Note: the PDK is modified. The flow below ran on IHP SG13G2 with a modified .lib file, in which the cells' delays, pin capacitances and power were randomly rescaled. The results are therefore not those of the original IHP SG13G2. The other PDK files (.lef, .gds, wire RC) are unchanged.

[config.mk]
export PLATFORM = ihp-sg13g2
export DESIGN_NAME = duhu_scoreboard
export DESIGN_NICKNAME = d
export VERILOG_FILES = /design/src/rtl/duhu_pkg.sv /design/src/rtl/duhu_match.sv /design/src/rtl/duhu_scoreboard.sv
export SDC_FILE = /design/constraint.sdc
export NUM_CORES = 1
export LEC_CHECK = 0
export ABC_AREA = 1
export BUFFER_PORTS_ARGS = -buffer_cell sg13g2_buf_1
export CAP_MARGIN = 20
export CORE_MARGIN = 22
export CORE_UTILIZATION = 35
export CTS_BUF_LIST = sg13g2_buf_4 sg13g2_buf_8 sg13g2_buf_16
export DETAILED_ROUTE_END_ITERATION = 10
export LIB_FILES = /design/modified/sg13g2_stdcell_typ_1p20V_25C.lib
export PLACE_DENSITY_LB_ADDON = 0.12
export SLEW_MARGIN = 20
export SYNTH_ARGS = -nofsm -noshare
export SYNTH_HDL_FRONTEND = slang
export SYNTH_SLANG_ARGS = --single-unit
[constraint.sdc]
create_clock -name clk -period 2.9 [get_ports clk]
set_input_delay 0.435 -clock clk [delete_from_list [all_inputs] [get_ports clk]]
set_output_delay 0.435 -clock clk [all_outputs]
set_load 0.05 [all_outputs]
[src/rtl/duhu_pkg.sv]
// Shared types and defaults for the duhu operand scoreboard.
package duhu_pkg;

    localparam int unsigned NSTG_DEF     = 3;
    localparam int unsigned LOAD_LAT_DEF = 1;
    localparam int unsigned RA_W_DEF     = 5;

    // Shadow entries store rd at this fixed width; RA_W must not exceed it.
    localparam int unsigned RA_W_MAX     = 8;

    localparam int unsigned FWD_RF       = 0;

    typedef struct packed {
        logic                v;
        logic [RA_W_MAX-1:0] rd;
        logic                ld;
    } shadow_t;

endpackage

[src/rtl/duhu_match.sv]
// One operand's hazard check: youngest-first match over the shadow pipe,
// resolved into a forward select or a load-use / no-forward stall request.
module duhu_match
    import duhu_pkg::*;
#(
    parameter int unsigned NSTG     = NSTG_DEF,
    parameter int unsigned LOAD_LAT = LOAD_LAT_DEF,
    parameter int unsigned RA_W     = RA_W_DEF,
    parameter bit          FWD_ON   = 1'b1,
    localparam int unsigned FS_W    = $clog2(NSTG + 1)
) (
    input  shadow_t         pipe [NSTG],
    input  logic [RA_W-1:0] addr,
    input  logic            sel,
    input  logic            id_nop,
    output logic            hazard,
    output logic [FS_W-1:0] fwd
);

    logic            hit;
    logic            ld;
    logic [FS_W-1:0] stage;

    // Scan oldest to youngest so the lowest matching index wins.
    always_comb begin
        hit   = 1'b0;
        ld    = 1'b0;
        stage = '0;
        for (int unsigned i = 0; i < NSTG; i++) begin
            if (pipe[NSTG-1-i].v && (pipe[NSTG-1-i].rd == RA_W_MAX'(addr)) &&
                (addr != '0) && sel && !id_nop) begin
                hit   = 1'b1;
                ld    = pipe[NSTG-1-i].ld;
                stage = FS_W'(NSTG-1-i);
            end
        end
    end

    always_comb begin
        hazard = 1'b0;
        fwd    = FS_W'(FWD_RF);
        if (hit) begin
            if (FWD_ON) begin
                hazard = ld && (stage < FS_W'(LOAD_LAT));
                if (!hazard) begin
                    fwd = stage + FS_W'(1);
                end
            end else begin
                // WB writes through the register file, so only earlier stages stall.
                hazard = stage < FS_W'(NSTG-1);
            end
        end
    end

endmodule

[src/rtl/duhu_scoreboard.sv]
// Operand scoreboard: shadow pipeline of writers after ID, per-operand forwarding
// and load-use stall. Define DUHU_FORWARD_EN to enable forwarding paths.
module duhu_scoreboard
    import duhu_pkg::*;
#(
    parameter int unsigned NSTG     = NSTG_DEF,
    parameter int unsigned LOAD_LAT = LOAD_LAT_DEF,
    parameter int unsigned RA_W     = RA_W_DEF,
    localparam int unsigned FS_W    = $clog2(NSTG + 1)
) (
    input  logic            clk,
    input  logic            reset,
    input  logic            id_nop,
    input  logic            id_a_s,
    input  logic            id_b_s,
    input  logic            id_d_s,
    input  logic [RA_W-1:0] id_rs1,
    input  logic [RA_W-1:0] id_rs2,
    input  logic [RA_W-1:0] id_rd,
    input  logic            id_rf_le,
    input  logic            id_load,
    input  logic            flush,
    output logic            stall,
    output logic [FS_W-1:0] fwd_a,
    output logic [FS_W-1:0] fwd_b,
    output logic [FS_W-1:0] fwd_d,
    output logic [15:0]     stall_cnt
);

`ifdef DUHU_FORWARD_EN
    localparam bit FWD_ON = 1'b1;
`else
    localparam bit FWD_ON = 1'b0;
`endif

    shadow_t pipe [NSTG];
    shadow_t entry0;
    logic    haz_a;
    logic    haz_b;
    logic    haz_d;

    duhu_match #(.NSTG(NSTG), .LOAD_LAT(LOAD_LAT), .RA_W(RA_W), .FWD_ON(FWD_ON)) u_match_a (
        .pipe(pipe), .addr(id_rs1), .sel(id_a_s), .id_nop(id_nop), .hazard(haz_a), .fwd(fwd_a)
    );

    duhu_match #(.NSTG(NSTG), .LOAD_LAT(LOAD_LAT), .RA_W(RA_W), .FWD_ON(FWD_ON)) u_match_b (
        .pipe(pipe), .addr(id_rs2), .sel(id_b_s), .id_nop(id_nop), .hazard(haz_b), .fwd(fwd_b)
    );

    duhu_match #(.NSTG(NSTG), .LOAD_LAT(LOAD_LAT), .RA_W(RA_W), .FWD_ON(FWD_ON)) u_match_d (
        .pipe(pipe), .addr(id_rd), .sel(id_d_s), .id_nop(id_nop), .hazard(haz_d), .fwd(fwd_d)
    );

    always_comb begin
        stall     = (haz_a | haz_b | haz_d) & ~flush;
        entry0.v  = id_rf_le & ~id_nop & ~stall & ~flush;
        entry0.rd = RA_W_MAX'(id_rd);
        entry0.ld = id_load;
    end

    always_ff @(posedge clk) begin
        if (reset) begin
            for (int unsigned i = 0; i < NSTG; i++) begin
                pipe[i] <= '0;
            end
        end else begin
            pipe[0] <= entry0;
            for (int unsigned i = 1; i < NSTG; i++) begin
                pipe[i] <= pipe[i-1];
            end
        end
    end

    always_ff @(posedge clk) begin
        if (reset) begin
            stall_cnt <= '0;
        end else if (stall) begin
            stall_cnt <= stall_cnt + 16'd1;
        end
    end

endmodule
[ihp-sg13g2_excerpts/config.mk]
# From ihp-sg13g2/config.mk (excerpt)
# The design's config.mk overrides what is set with ?=.
export DONT_USE_CELLS += \
sg13g2_lgcp_1 \
sg13g2_sighold \
sg13g2_slgcp_1 \
sg13g2_dfrbp_2
export IO_PLACER_V ?= Metal2
export IO_PLACER_H ?= Metal3
export MIN_ROUTING_LAYER    ?= Metal2
export MAX_ROUTING_LAYER    ?= Metal5
[ihp-sg13g2_excerpts/tech.lef]
# From ihp-sg13g2/lef/sg13g2_tech.lef (excerpt)
LAYER Metal2
  TYPE ROUTING ;
  DIRECTION VERTICAL ;
  PITCH 0.48 ;
  WIDTH 0.20 ;
END Metal2
LAYER Metal3
  TYPE ROUTING ;
  DIRECTION HORIZONTAL ;
  PITCH 0.42 ;
  WIDTH 0.20 ;
END Metal3
LAYER Metal4
  TYPE ROUTING ;
  DIRECTION VERTICAL ;
  PITCH 0.48 ;
  WIDTH 0.20 ;
END Metal4
LAYER Metal5
  TYPE ROUTING ;
  DIRECTION HORIZONTAL ;
  PITCH 0.42 ;
  WIDTH 0.20 ;
END Metal5
# From ihp-sg13g2/lef/sg13g2_stdcell.lef (excerpt)
SITE CoreSite
  CLASS CORE ;
  SIZE 0.48 BY 3.78 ;
END CoreSite
[ihp-sg13g2_excerpts/setRC.tcl]
# From ihp-sg13g2/setRC.tcl (excerpt)
# kohm/um and pF/um, for estimates until the routed wires are extracted.
set_layer_rc -layer Metal2 -resistance 2.53519E-03 -capacitance 1.69121E-04
set_layer_rc -layer Metal3 -resistance 1.54329E-03 -capacitance 1.82832E-04
set_layer_rc -layer Metal4 -resistance 6.31424E-04 -capacitance 1.66454E-04
set_layer_rc -layer Metal5 -resistance 6.84051E-04 -capacitance 8.57431E-05
set_wire_rc -signal -resistance 2.07259E-03 -capacitance 1.73072E-04
set_wire_rc -clock -resistance 2.48603E-03 -capacitance 1.44812E-04
[ihp-sg13g2_excerpts/modified/cells.lib]
/* modified .lib (not the original values) */
/* An excerpt, not the whole library; the values are the modified ones that the flow read. It holds,
   for a selection of cell families, the type with the most instances after synthesis of run 1. It
   also covers part of the worst setup path after layout of run 1. Delay tables are given for some
   arcs of that path, cut to the rows and columns near its slews and loads. The other tables are
   samples, cut to their first index points. Other cells, attributes and tables are omitted. */
/* /design/modified/sg13g2_stdcell_typ_1p20V_25C.lib (modified) */
library (sg13g2_stdcell_typ_1p20V_25C) {
  delay_model : table_lookup;
  capacitive_load_unit (1,pf);
  leakage_power_unit : "1pW";
  time_unit : "1ns";
  voltage_unit : "1V";
  nom_voltage : 1.2;
  power_lut_template (POWER_7x7ds1) {
    variable_1 : input_transition_time;
    variable_2 : total_output_net_capacitance;
  }
  lu_table_template (TIMING_DELAY_7x7ds1) {
    variable_1 : input_net_transition;
    variable_2 : total_output_net_capacitance;
  }
  power_lut_template (passive_POWER_7x1ds1) {
    variable_1 : input_transition_time;
  }
  cell (sg13g2_a21oi_1) {
    area : 9.072;
    cell_leakage_power : 85.8578;
    pin (Y) {
      direction : "output";
      function : "!((A1*A2)+B1)";
      timing () {
        related_pin : "A1";
        timing_sense : negative_unate;
        timing_type : combinational;
        cell_rise (TIMING_DELAY_7x7ds1) {
          index_1 ("0.0186, 0.0966");
          index_2 ("0.001, 0.0234, 0.039");
          values ( \
            "0.0445647, 0.169768, 0.255299", \
            "0.0690154, 0.200604, 0.286538" \
          );
        }
      }
    }
    pin (A1) {
      direction : "input";
      capacitance : 0.00403865;
    }
    pin (A2) {
      direction : "input";
      capacitance : 0.00408632;
    }
    pin (B1) {
      direction : "input";
      capacitance : 0.00385691;
    }
  }
  cell (sg13g2_buf_1) {
    area : 7.2576;
    cell_leakage_power : 70.6029;
    pin (X) {
      direction : "output";
      function : "A";
      timing () {
        related_pin : "A";
        timing_sense : positive_unate;
        timing_type : combinational;
        cell_rise (TIMING_DELAY_7x7ds1) {
          index_1 ("0.0186, 0.0966, 0.174");
          index_2 ("0.039, 0.0648, 0.108");
          values ( \
            "0.173191, 0.251593, 0.382556", \
            "0.210234, 0.288512, 0.419676", \
            "0.233634, 0.312044, 0.443033" \
          );
        }
      }
    }
    pin (A) {
      direction : "input";
      capacitance : 0.00244446;
    }
  }
  cell (sg13g2_dfrbpq_1) {
    area : 48.9888;
    cell_leakage_power : 290.994;
    pin (Q) {
      direction : "output";
      function : "IQ";
      timing () {
        related_pin : "CLK";
        timing_sense : non_unate;
        timing_type : rising_edge;
        cell_rise (TIMING_DELAY_7x7ds1) {
          index_1 ("0.0186, 0.0966, 0.174");
          index_2 ("0.001, 0.0234");
          values ( \
            "0.171943, 0.243712", \
            "0.213271, 0.285672", \
            "0.241507, 0.313775" \
          );
        }
      }
    }
    pin (CLK) {
      direction : "input";
      capacitance : 0.00332362;
      internal_power () {
        rise_power (passive_POWER_7x1ds1) {
          index_1 ("0.0186, 0.0966");
          values ( \
            "0.0216517, 0.0208946" \
          );
        }
      }
    }
    pin (D) {
      direction : "input";
      capacitance : 0.00170354;
    }
    pin (RESET_B) {
      direction : "input";
      capacitance : 0.00610399;
    }
    ff (IQ,IQN) {
      clear : "RESET_B'";
      clocked_on : "CLK";
      next_state : "D";
    }
  }
  cell (sg13g2_inv_1) {
    area : 5.4432;
    cell_leakage_power : 45.9923;
    pin (Y) {
      direction : "output";
      function : "!(A)";
      timing () {
        related_pin : "A";
        timing_sense : negative_unate;
        timing_type : combinational;
        cell_fall (TIMING_DELAY_7x7ds1) {
          index_1 ("0.0186, 0.0966, 0.174");
          index_2 ("0.001, 0.0234");
          values ( \
            "0.0161059, 0.05844", \
            "0.0321442, 0.0954585", \
            "0.0408295, 0.123035" \
          );
        }
      }
    }
    pin (A) {
      direction : "input";
      capacitance : 0.00318287;
    }
  }
  cell (sg13g2_mux2_1) {
    area : 18.144;
    cell_leakage_power : 177.364;
    pin (X) {
      direction : "output";
      function : "(!S*A0)+(S*A1)";
      timing () {
        related_pin : "A0";
        timing_sense : positive_unate;
        timing_type : combinational;
        cell_rise (TIMING_DELAY_7x7ds1) {
          index_1 ("0.0186, 0.0966");
          index_2 ("0.001, 0.0234");
          values ( \
            "0.0567666, 0.107509", \
            "0.0822841, 0.133266" \
          );
        }
      }
    }
    pin (A0) {
      direction : "input";
      capacitance : 0.00283616;
    }
    pin (A1) {
      direction : "input";
      capacitance : 0.0029423;
    }
    pin (S) {
      direction : "input";
      capacitance : 0.00515132;
    }
  }
  cell (sg13g2_nand2_1) {
    area : 7.2576;
    cell_leakage_power : 68.2463;
    pin (Y) {
      direction : "output";
      function : "!(A*B)";
    }
    pin (A) {
      direction : "input";
      capacitance : 0.00415574;
    }
    pin (B) {
      direction : "input";
      capacitance : 0.00428849;
    }
  }
  cell (sg13g2_nand3_1) {
    area : 9.072;
    pin (Y) {
      direction : "output";
      function : "!(A*B*C)";
      timing () {
        related_pin : "A";
        timing_sense : negative_unate;
        timing_type : combinational;
        cell_fall (TIMING_DELAY_7x7ds1) {
          index_1 ("0.0186, 0.0966, 0.174");
          index_2 ("0.001, 0.0234");
          values ( \
            "0.0492012, 0.201872", \
            "0.0777511, 0.243131", \
            "0.0959092, 0.282608" \
          );
        }
      }
    }
    pin (A) {
      direction : "input";
      capacitance : 0.00414687;
    }
    pin (B) {
      direction : "input";
      capacitance : 0.00433367;
    }
    pin (C) {
      direction : "input";
      capacitance : 0.00429;
    }
  }
  cell (sg13g2_nor2_1) {
    area : 7.2576;
    cell_leakage_power : 60.5342;
    pin (Y) {
      direction : "output";
      function : "!(A+B)";
      internal_power () {
        related_pin : "B";
        rise_power (POWER_7x7ds1) {
          index_1 ("0.0186, 0.0966, 0.174");
          index_2 ("0.001, 0.0234, 0.039");
          values ( \
            "0.00352113, 0.00417972, 0.00418367", \
            "0.00338963, 0.00378045, 0.00383644", \
            "0.00363253, 0.00374558, 0.00377559" \
          );
        }
      }
    }
    pin (A) {
      direction : "input";
      capacitance : 0.00440899;
    }
    pin (B) {
      direction : "input";
      capacitance : 0.00423264;
    }
  }
  cell (sg13g2_nor3_1) {
    area : 9.072;
    pin (Y) {
      direction : "output";
      function : "!(A+B+C)";
      timing () {
        related_pin : "A";
        timing_sense : negative_unate;
        timing_type : combinational;
        cell_rise (TIMING_DELAY_7x7ds1) {
          index_1 ("0.0186, 0.0966, 0.174");
          index_2 ("0.001, 0.0234, 0.039");
          values ( \
            "0.0759989, 0.272846, 0.408021", \
            "0.101317, 0.299954, 0.435552", \
            "0.116692, 0.321436, 0.457246" \
          );
        }
      }
    }
    pin (A) {
      direction : "input";
      capacitance : 0.00436592;
    }
    pin (B) {
      direction : "input";
      capacitance : 0.00438228;
    }
    pin (C) {
      direction : "input";
      capacitance : 0.0042032;
    }
  }
  cell (sg13g2_o21ai_1) {
    area : 9.072;
    cell_leakage_power : 67.1192;
    pin (Y) {
      direction : "output";
      function : "!((A1+A2)*B1)";
      timing () {
        related_pin : "A2";
        timing_sense : negative_unate;
        timing_type : combinational;
        cell_rise (TIMING_DELAY_7x7ds1) {
          index_1 ("0.0186, 0.0966");
          index_2 ("0.001, 0.0234, 0.039");
          values ( \
            "0.0444477, 0.164437, 0.246039", \
            "0.066802, 0.191514, 0.273384" \
          );
        }
        cell_fall (TIMING_DELAY_7x7ds1) {
          index_1 ("0.0186, 0.0966, 0.174, 0.3294");
          index_2 ("0.039, 0.0648");
          values ( \
            "0.150374, 0.231083", \
            "0.177655, 0.258541", \
            "0.20197, 0.283887", \
            "0.243585, 0.331075" \
          );
        }
      }
    }
    pin (A1) {
      direction : "input";
      capacitance : 0.00357384;
    }
    pin (A2) {
      direction : "input";
      capacitance : 0.00354104;
    }
    pin (B1) {
      direction : "input";
      capacitance : 0.00340221;
    }
  }
  cell (sg13g2_or4_1) {
    area : 14.5152;
    cell_leakage_power : 64.5367;
    pin (X) {
      direction : "output";
      function : "(A+B+C+D)";
      timing () {
        related_pin : "A";
        timing_sense : positive_unate;
        timing_type : combinational;
        cell_rise (TIMING_DELAY_7x7ds1) {
          index_1 ("0.0186, 0.0966, 0.174");
          index_2 ("0.001, 0.0234");
          values ( \
            "0.0641725, 0.130331", \
            "0.105098, 0.171112", \
            "0.133379, 0.200566" \
          );
        }
      }
    }
    pin (A) {
      direction : "input";
      capacitance : 0.00305366;
    }
    pin (B) {
      direction : "input";
      capacitance : 0.00294664;
    }
    pin (C) {
      direction : "input";
      capacitance : 0.00290798;
    }
    pin (D) {
      direction : "input";
      capacitance : 0.0028111;
    }
  }
  cell (sg13g2_tiehi) {
    area : 7.2576;
    cell_leakage_power : 49.9368;
    pin (L_HI) {
      direction : "output";
      function : "1";
    }
  }
  cell (sg13g2_xnor2_1) {
    area : 14.5152;
    cell_leakage_power : 118.808;
    pin (Y) {
      direction : "output";
      function : "!(A^B)";
      timing () {
        related_pin : "A";
        timing_sense : non_unate;
        timing_type : combinational;
        cell_rise (TIMING_DELAY_7x7ds1) {
          index_1 ("0.0186, 0.0966, 0.174");
          index_2 ("0.001, 0.0234");
          values ( \
            "0.0386212, 0.132355", \
            "0.0581758, 0.155194", \
            "0.0703235, 0.174921" \
          );
        }
      }
      internal_power () {
        related_pin : "B";
        rise_power (POWER_7x7ds1) {
          index_1 ("0.0186, 0.0966");
          index_2 ("0.001, 0.0234");
          values ( \
            "0.011057, 0.011011", \
            "0.0105883, 0.0108074" \
          );
        }
      }
    }
    pin (A) {
      direction : "input";
      capacitance : 0.00798294;
    }
    pin (B) {
      direction : "input";
      capacitance : 0.0072254;
    }
  }
}
Results with the modified .lib:
# The excerpt's cells in the synthesized netlist of run 1
# synth_cells_by_type
cell_type,count,area_um2
inv_1,42,228.6
nor2_1,32,232.2
dfrbpq_1,28,1371.7
xnor2_1,21,304.8
nand2_1,21,152.4
o21ai_1,17,154.2
nand3_1,9,81.6
buf_1,9,65.3
nor3_1,7,63.5
a21oi_1,5,45.4
mux2_1,1,18.1
or4_1,1,14.5
tiehi,1,7.3
other types (13),40,462.6
all cells,234,3202.4

# Cell delays on the worst setup path of the routed design of run 1
# Loads are pin plus wire capacitance. Wire resistance can move a delay away from a plain table lookup.
# layout_launch
path_kind,input to output
input_arrival_ns,0.4350
# layout_path_arcs
cell_type,pins,edge_in_out,input_wire_delay_ns,input_transition_ns,load_cap_pF,arc_delay_ns
buf_1,A -> X,fall -> fall,0.0000,0.0001,0.0253,0.1130
inv_1,A -> Y,fall -> rise,0.0004,0.0918,0.0101,0.0597
nor2_1,B -> Y,rise -> fall,0.0001,0.0488,0.0058,0.0428
nor3_1,A -> Y,fall -> rise,0.0000,0.0442,0.0055,0.1239
nand3_1,A -> Y,rise -> fall,0.0000,0.1063,0.0055,0.1134
o21ai_1,A2 -> Y,fall -> rise,0.0000,0.0899,0.0035,0.0786
inv_1,A -> Y,rise -> fall,0.0000,0.0604,0.0040,0.0318
o21ai_1,A2 -> Y,fall -> rise,0.0000,0.0210,0.0124,0.1061
o21ai_1,A2 -> Y,rise -> fall,0.0002,0.1156,0.0438,0.1982
inv_1,A -> Y,fall -> rise,0.0006,0.2037,0.0109,0.0847
buf_1,A -> X,rise -> rise,0.0001,0.0683,0.0528,0.2381
# layout_path_end
t_arrival_ns,1.6278
required_ns,2.4650
slack_ns,0.8372

Results with the modified .lib:
==> flow_summary_export.csv, run 1 <==
group,metric,value,unit
route,ant_nets,0,
critical_path,r2r_start,"pipe[13]",
floorplan,fp.coreArea,9030,um2
logic_synthesis,synth_simple_gate_area_share,0.247,
route,viasPerCell,4.87,
outcome,outcome,"finished, final reports clean",
final_layout,syn2layout_area_growth,16.7,%
sta,tns,0,ps
global_routing,antenna_found_initial,0,
logic_synthesis,syn-mean-instance-area,13.7,um2
logic_synthesis,yosysWarnings,1,
power_and_ir_drop,vdd_drop_max,3.31,mV
worst_hold_path,min_delay_path_depth,1,
logic_synthesis,synth_xor_area_frac,0.136,
sta,finalHoldViolations,0,
final_layout,final_common_cell,"buf_1",
global_routing,grt_overflow,0,
sta,fin_crit_sh,0.711,
clocking,htree_levels,2,
clocking,path_clk_slew,50,ps
sta,drv_slew,0,
place,finalWeightedCongestion,0.524,
floorplan,start_util,0.355,
global_routing,first_global_vias,1590,
critical_path,required,2470,ps
logic_synthesis,muxShareOfSynthArea,0.00567,
clocking,cts_resized,0,
critical_path,critical_path.max_fanout,8,
flow_run,maxCapViolCount,0,
route,wl_per_cell,20.0,um
sta,fmax,485,MHz
critical_path,r2r_slack,1190,ps
power_and_ir_drop,leakage,278,nW
critical_path,startpoint_type,"input port",
clocking,clock_sinks,28,
critical_path,path_class,"in -> out",
global_routing,grt_pass1_wl,9.78,mm
sta,rsz0062_at_grt,"false",
clocking,cts_buffer_depth,2,
route,wl,6.09,mm
final_layout,drive_above_1_share,0.0362,
place,dp_hpwl,5.18,mm
critical_path,ff2ff_path_depth,13,
final_layout,utilization,0.414,
floorplan,fp.dieH,140,um
route,drtIter0Drc,62,
floorplan,die_area,19500,um2
clocking,insertion_delay,220,ps
logic_synthesis,synth_compound_gate_area_share,0.0793,
sta,tightest_slew,354,ps
worst_hold_path,hold_end,"pipe[19]",
final_layout,nNetsFinal,330,
critical_path,worstSetupEndpointType,"primary output",
logic_synthesis,synth_comb_area_leader,"simple AND/OR/NAND/NOR gates",
route,num_vias,1481,
final_layout,final_cell_mix,"buf_1 (44), inv_1 (42), nor2_1 (32)",
sta,drv_fanout,0,
clocking,cts-root-buf,"buf_4",
clocking,tritoncts,"built",
clocking,holdBufCountCts,0,
floorplan,tap-cell-count,0,
logic_synthesis,synth_top_area_frac,0.428,
worst_hold_path,min_from,"pipe[29]",
logic_synthesis,synth_area_leaders,"dfrbpq_1 (43%), xnor2_1 (9.5%), nor2_1 (7.3%)",
final_layout,finalNonFillerCells,304,
logic_synthesis,synth.distinct_cells,26,
logic_synthesis,synth_area,3200,um2
sta,fin_skew,5.03,ps
global_routing,grt_max_degree,9,
floorplan,die_w,140,um
route,drc_errors,0,
logic_synthesis,synth-seq-cells,28,
global_routing,grt.total_usage,0.0452,
logic_synthesis,synthCells,234,
sta,finalSetupViolCount,0,
critical_path,crit_arrival,1630,ps
final_layout,n_antenna_cell,0,
floorplan,rows,25,
final_layout,n_fill_cell,601,
place,io_buffers,39,
power_and_ir_drop,powerDensity,348,nW/um2
clocking,cts_made_buffers,5,
logic_synthesis,ys_seq_area_frac,0.428,
place,post-place-ws,821,ps
sta,fin_crit,2060,ps
floorplan,ioPinCount,47,
worst_hold_path,hold_path_class,"reg -> reg",
sta,setup_ws,837,ps
critical_path,r2r_end,"stall_cnt[9]",
logic_synthesis,yosysTopAreaCell,"dfrbpq_1",
route,dr.pass1.iters,4,
clocking,cts_setup_buffers,0,
sta,maxSlewHeadroom,0.859,
place,dp_cells,299,
## flip-flops by register name, indices dropped and copies added, names as in the netlist
signal     count
pipe          12
stall_cnt     16
## worst max-delay path, cell delays in order
cell and delay, ps:
buf_1 110, inv_1 60, nor2_1 40, nor3_1 120
nand3_1 110, o21ai_1 80, inv_1 30, o21ai_1 110
o21ai_1 200, inv_1 80, buf_1 240
## cell families (layout without fill, tap and decap cells)
| logic type | count (synthesis) | count (layout) |
|---|---|---|
| mux | 1 | 1 |
| xor+xnor | 30 | 30 |
| buf+inv | 53 | 91 |
| other cells | 2 | 34 |
| compound gates | 26 | 26 |
| flops | 28 | 28 |
| simple gates | 94 | 94 |
## cell usage after synthesis (all sizes together)
cell type / number
dfrbpq: 28
mux2: 1
a21oi: 5
nor2: 33
o21ai: 17
nand2: 24
buf: 11
nand4: 6
nor3: 8
nand2b: 1
inv: 42
or4: 1
xor2: 9
a22oi: 1
xnor2: 21
nor2b: 12
nand3: 9
tiehi: 1
tielo: 1
a221oi: 3
## power breakdown
group          total, mW  switching (mW)  internal [mW]
Combinational     0.0722          0.0426         0.0296
Clock              0.190          0.0856          0.104
Sequential          1.04         0.00628           1.03
Total               1.30           0.134           1.16
## metrics by stage
| step | cell area (um2) | hold slack (ps) | total power [mW] |
|---|---|---|---|
| after CTS | 3740 | 363 | 1.31 |
| after global routing | 3740 | 376 | 1.33 |
| after global placement | 3670 | 350 | 1.13 |
| final | 3740 | 351 | 1.30 |
| after detailed placement | 3670 | 347 | 1.13 |
| after floorplan | 3430 | 314 | 1.10 |
## worst max-delay path by stage
stage,start,end,slack (ps),depth (start not counted)
after floorplan,id_rd[2],stall,1190,10
after global placement,id_rd[2],stall,810,11
after detailed placement,id_rd[2],stall,820,11
after CTS,id_rd[2],stall,820,11
after global routing,id_rd[2],stall,680,11
final,id_rd[2],stall,840,11
## area by class of cell
| cell class | count | area (um2) | area share |
|---|---|---|---|
| Sequential cell | 28 | 1370 | 0.367 |
| Clock buffer | 5 | 72.6 | 0.0194 |
| Timing Repair Buffer | 44 | 319 | 0.0854 |
| Inverter | 42 | 229 | 0.0612 |
| Multi-Input combinational cell | 151 | 1500 | 0.401 |
| Tie cell | 34 | 247 | 0.0660 |
## routing by layer
| layer | routed length, um | vias to the layer above | part of all wire | track usage |
|---|---|---|---|---|
| Metal1 | - | 852 | - | - |
| Metal2 | 3270 | 612 | 0.54 | 0.116 |
| Metal3 | 2700 | 17 | 0.44 | 0.0708 |
| Metal4 | 120 | 0 | 0.020 | 0 |
| Metal5 | 0 | - | 0 | 0 |
Power figures use the tool's default switching activity.
==> inputs of run 2 (changes only) <==
==> constraint.sdc (replaced) <==
create_clock -name clk -period 1.7 [get_ports clk]
set_input_delay 0.255 -clock clk [delete_from_list [all_inputs] [get_ports clk]]
set_output_delay 0.255 -clock clk [all_outputs]
set_load 0.05 [all_outputs]
Results with the modified .lib:
==> run 2 against run 1 <==
Against the previous run:
- utilization increased by 1.3 points
- critical endpoint unchanged
- highest routed layer is now Metal5
- register-to-register slack got worse by 1000 ps
- via count grew 0.74%
- count of clock-buffer cells in the layout stayed put
- die area unchanged
==> flow_summary_export.csv, run 2 (same netlist as run 1, synthesis figures left out) <==
group,metric,value,unit
outcome,outcome,"finished, final reports clean",
final_layout,reg_top3,"stall_cnt (16), pipe (12)",
flow_run,maxCapViolCount,0,
floorplan,ioPinCount,47,
clocking,htree_levels,2,
critical_path,crit_arrival,1310,ps
global_routing,grt_overflow,0,
sta,maxSlewHeadroom,0.890,
global_routing,grt_max_degree,9,
place,io_buffers,39,
final_layout,syn2layout_area_growth,20.3,%
worst_hold_path,hold_path_class,"in -> reg",
sta,finalHoldViolations,0,
clocking,clock_sinks,28,
global_routing,grt_pass1_wl,9.96,mm
clocking,cts_made_buffers,5,
floorplan,start_util,0.355,
sta,tns,0,ps
sta,fin_crit_sh,0.920,
critical_path,cp-startpoint,"pipe[13]",
sta,fin_skew,7.49,ps
sta,hold_ws,223,ps
floorplan,fp.coreArea,9030,um2
clocking,path_clk_slew,60,ps
route,drc_errors,0,
clocking,insertion_delay,220,ps
floorplan,tap-cell-count,0,
critical_path,worstSetupEndpointType,"primary output",
floorplan,die_area,19500,um2
floorplan,fp.dieH,140,um
floorplan,rows,25,
clocking,holdBufCountCts,0,
route,dr.pass1.iters,7,
final_layout,final_common_cell,"buf_1",
critical_path,required,1440,ps
route,num_vias,1492,
final_layout,n_antenna_cell,0,
worst_hold_path,min_from,"id_rf_le",
sta,drv_fanout,0,
final_layout,final_cell_mix,"buf_1 (47), inv_1 (41), nor2_1 (32)",
sta,rsz0062_at_grt,"false",
sta,fmax,639,MHz
final_layout,largest_reg_flops,16,
route,drtIter0Drc,83,
final_layout,top_register,"stall_cnt",
final_layout,drive_above_1_share,0.0740,
clocking,tritoncts,"built",
sta,fin_crit,1560,ps
global_routing,antenna_found_initial,0,
critical_path,max_stage_delay,220,ps
route,ant_nets,0,
power_and_ir_drop,leakage,274,nW
global_routing,grt.total_usage,0.0455,
floorplan,die_w,140,um
sta,drv_slew,0,
final_layout,finalNonFillerCells,311,
route,wl,6.14,mm
critical_path,path_class,"reg -> out",
power_and_ir_drop,vdd_drop_max,3.07,mV
critical_path,crit_top_cell,"o21ai_1",
critical_path,r2r_start,"pipe[13]",
global_routing,first_global_vias,1609,
route,viasPerCell,4.80,
power_and_ir_drop,powerDensity,578,nW/um2
clocking,cts-root-buf,"buf_4",
critical_path,cp_slowest_cell,"dfrbpq_2",
sta,tightest_slew,275,ps
critical_path,startpoint_type,"register",
clocking,cts_buffer_depth,2,
place,dp_hpwl,5.16,mm
place,dp_cells,304,
place,finalWeightedCongestion,0.529,
critical_path,critical_path.max_fanout,5,
route,wl_per_cell,19.7,um
sta,finalSetupViolCount,0,
critical_path,critical_path.cell_chain,"inv_1, nor2_1, nor3_2, nand3_1, o21ai_1, inv_1, o21ai_1, o21ai_1, inv_2, buf_8, buf_8",
final_layout,nNetsFinal,337,
run 2: changes by cell type in the layout (fill, tap and decap cells not counted), sizes merged:
| cell | before | now |
|---|---|---|
| buf | 49 | 56 |
run 2: layer usage:
metal	vias to the layer above	routed length (um)	share of wire	track usage
Metal3	16	2740	0.45	0.0720
Metal4	2	98	0.016	0
Metal1	865	-	-	-
Metal5	-	7	0.0011	0
Metal2	609	3300	0.54	0.115
run 2: critical path, delay by kind of cell, from the launching register on:
| family | cells | cell delay [ps] |
|---|---|---|
| DFF | 1 | 220 |
| AOI/OAI and AO/OA | 3 | 280 |
| buffers and inverters | 5 | 320 |
| and+or+nand+nor | 3 | 270 |
run 2: cell type report:
| cell class | count | area [um2] |
|---|---|---|
| fill | 590 | 5170 |
| multi-input combinational | 151 | 1510 |
| sequential | 28 | 1380 |
| timing repair buffer | 51 | 412 |
| tie | 34 | 247 |
| inverter | 42 | 230 |
| clock buffer | 5 | 72.6 |
run 2: per-stage QoR:
step / setup slack, ps / instance area (um2) / power, mW / util
floorplan: 79.2 / 3430 / 1.88 / -
global placement: 76.5 / 3740 / 1.92 / 0.415
detailed placement: 62.9 / 3740 / 1.92 / 0.415
CTS: 21.4 / 3820 / 2.23 / 0.424
global route: 6.01 / 3850 / 2.27 / 0.427
finish: 136 / 3850 / 2.23 / 0.427
run 2: path summary, 6_finish.rpt:
| check | endpoint | slack (ps) | cells after the start |
|---|---|---|---|
| max | stall | 140 | 11 |
| min | pipe[29] | 220 | 3 |
| max reg2reg | stall_cnt[4] | 170 | 14 |
| min reg2reg | pipe[14] | 350 | 2 |
run 2: power by group:
group,internal (mW),switching [mW]
combinational,0.0521,0.0741
sequential,1.76,0.0103
clock,0.178,0.149
total,1.99,0.234
run 2: what timing repair did:
item,in CTS,in global routing
gates resized for setup,1,7
gates cloned,0,0
setup endpoints to repair,1,4
pin swaps,2,6
setup buffers,1,1
==> inputs of run 3 (changes only) <==
--- a/config.mk
+++ b/config.mk
@@ -8,12 +8,14 @@
 export ABC_AREA = 1
 export BUFFER_PORTS_ARGS = -buffer_cell sg13g2_buf_1
 export CAP_MARGIN = 20
+export CORE_ASPECT_RATIO = 0.6
 export CORE_MARGIN = 22
 export CORE_UTILIZATION = 35
 export CTS_BUF_LIST = sg13g2_buf_4 sg13g2_buf_8 sg13g2_buf_16
 export DETAILED_ROUTE_END_ITERATION = 10
 export LIB_FILES = /design/modified/sg13g2_stdcell_typ_1p20V_25C.lib
 export PLACE_DENSITY_LB_ADDON = 0.12
+export REMOVE_ABC_BUFFERS = 1
 export SLEW_MARGIN = 20
 export SYNTH_ARGS = -nofsm -noshare
 export SYNTH_HDL_FRONTEND = slang
Results with the modified .lib:
==> run 3 against run 2 <==
Against the previous run:
- worst setup slack better by 40 ps
- worst hold slack lost 1.8 ps
- via count grew 5.4%
- clock power grew 5%
- first-iteration DRC count down 40%
- largest power group unchanged
==> flow_summary_export.csv, run 3 (same netlist as run 1, synthesis figures left out) <==
group,metric,value,unit
final_layout,syn2layout_area_growth,24.2,%
route,drc_errors,0,
clocking,cts-root-buf,"buf_4",
sta,hold_ws,222,ps
floorplan,fp.coreArea,8860,um2
global_routing,antenna_found_initial,0,
power_and_ir_drop,p_switching,0.253,mW
worst_hold_path,hold_path_class,"in -> reg",
place,dp_hpwl,5.61,mm
clocking,htree_levels,2,
clocking,clock_sinks,28,
critical_path,ff2ff_path_depth,13,
floorplan,rows,19,
place,dp_cells,308,
route,num_vias,1573,
sta,finalHoldViolations,0,
global_routing,grt_pass1_wl,10.7,mm
route,dr.pass1.iters,4,
route,wl,6.84,mm
power_and_ir_drop,finalPower,2.25,mW
global_routing,first_global_vias,1693,
sta,finalSetupViolCount,0,
route,wirelength_metal2,3.14,mm
clocking,path_clk_slew,70,ps
power_and_ir_drop,leakage,258,nW
critical_path,startpoint_type,"register",
sta,rsz0062_at_grt,"false",
route,metal3WireLength,3.67,mm
floorplan,die_area,19800,um2
power_and_ir_drop,comb_power_share,0.060,
final_layout,final_cell_mix,"buf_1 (62), inv_1 (39), nor2_1 (32)",
floorplan,fp.dieH,118,um
place,io_buffers,39,
final_layout,reg_top3,"stall_cnt (16), pipe (12)",
place,finalWeightedCongestion,0.509,
clocking,cts_made_buffers,5,
sta,fin_crit,1520,ps
sta,tns,0,ps
critical_path,worstSetupEndpointType,"register",
route,viasPerCell,4.83,
sta,maxSlewHeadroom,0.899,
route,wl_per_cell,21.0,um
power_and_ir_drop,internal-power,2.00,mW
critical_path,crit_arrival,1630,ps
clocking,holdBufCountCts,0,
final_layout,nNetsFinal,352,
route,drtIter0Drc,50,
sta,drv_fanout,0,
floorplan,ioPinCount,47,
global_routing,grt_overflow,0,
clocking,insertion_delay,230,ps
route,ant_nets,0,
worst_hold_path,min_delay_path_depth,3,
final_layout,drive_above_1_share,0.0859,
global_routing,grt.total_usage,0.0486,
sta,fin_crit_sh,0.897,
global_routing,grt_max_degree,9,
outcome,outcome,"finished, final reports clean",
sta,tightest_slew,254,ps
sta,fin_skew,8.23,ps
flow_run,maxCapViolCount,0,
critical_path,required,1800,ps
final_layout,final_common_cell,"buf_1",
final_layout,top_register,"stall_cnt",
power_and_ir_drop,clkPwrFrac,0.152,
clocking,tritoncts,"built",
clocking,cts_buffer_depth,2,
final_layout,largest_reg_flops,16,
sta,fmax,656,MHz
power_and_ir_drop,vdd_drop_max,6.95,mV
final_layout,finalNonFillerCells,326,
power_and_ir_drop,sw_frac_of_total,0.112,
critical_path,critical_path.max_fanout,8,
critical_path,path_class,"reg -> reg",
power_and_ir_drop,seq_power_share,0.788,
floorplan,start_util,0.361,
floorplan,die_w,167,um
floorplan,tap-cell-count,0,
final_layout,n_antenna_cell,0,
sta,drv_slew,0,
route,metal4_length,32,um
power_and_ir_drop,powerDensity,566,nW/um2
run 3: changes by cell type in the layout (fill, tap and decap cells not counted), sizes merged:
cell / previous run / this run
buf: 56 / 71
run 3: path summary, 6_finish.rpt:
| check | startpoint | endpoint | slack (ps) |
|---|---|---|---|
| setup / recovery | pipe[22] | stall_cnt[3] | 180 |
| hold / removal | id_rf_le | pipe[29] | 220 |
| setup reg to reg | pipe[22] | stall_cnt[3] | 180 |
| hold reg to reg | stall_cnt[14] | stall_cnt[14] | 370 |
run 3: per-stage QoR:
step                      utilization  area, um2  setup slack (ps)
final                           0.449       3980               176
after global routing            0.449       3980              8.57
after CTS                       0.443       3930              1.02
after detailed placement        0.426       3770              53.6
after global placement          0.426       3770              49.1
after floorplan                     -       3350              23.2
run 3: power groups by stage:
| stage | sequential (mW) | combinational [mW] | clock, mW |
|---|---|---|---|
| 2_1_floorplan | 1.80 | 0.0788 | 0 |
| 3_3_place_gp | 1.80 | 0.125 | 0 |
| 3_5_place_dp | 1.80 | 0.125 | 0 |
| 4_1_cts | 1.77 | 0.126 | 0.358 |
| 5_1_grt | 1.77 | 0.148 | 0.379 |
| 6_report | 1.77 | 0.135 | 0.343 |
run 3: critical path: stages, from the launching register on:
cell	delay [ps]
dfrbpq_2	270
inv_1	70
nand2_1	50
nand4_1	150
nor2_1	90
o21ai_1	70
o21ai_1	60
o21ai_1	100
buf_1	130
buf_4	130
nor2_1	100
xnor2_1	80
nand2_1	60
inv_1	20
run 3: repair_timing:
item,CTS,global route
gates cloned,0,0
resized for setup,3,13
setup endpoints to repair,1,8
setup buffers,11,6
endpoints found under the hold margin,0,0
pin swaps,3,9
run 3: cell type report:
cell class                 instances  area [um2]
multi-input combinational        151        1520
inverter                          42         234
tie                               34         247
sequential                        28        1380
timing repair buffer              66         521
clock buffer                       5        72.6
fill                             583        4880
run 3: metal layers:
| layer | share of wire | GRT usage | vias up |
|---|---|---|---|
| Metal1 | - | - | 896 |
| Metal2 | 0.46 | 0.101 | 668 |
| Metal3 | 0.54 | 0.0931 | 9 |
| Metal4 | 0.0047 | 0.00116 | 0 |
| Metal5 | 0 | 0 | - |
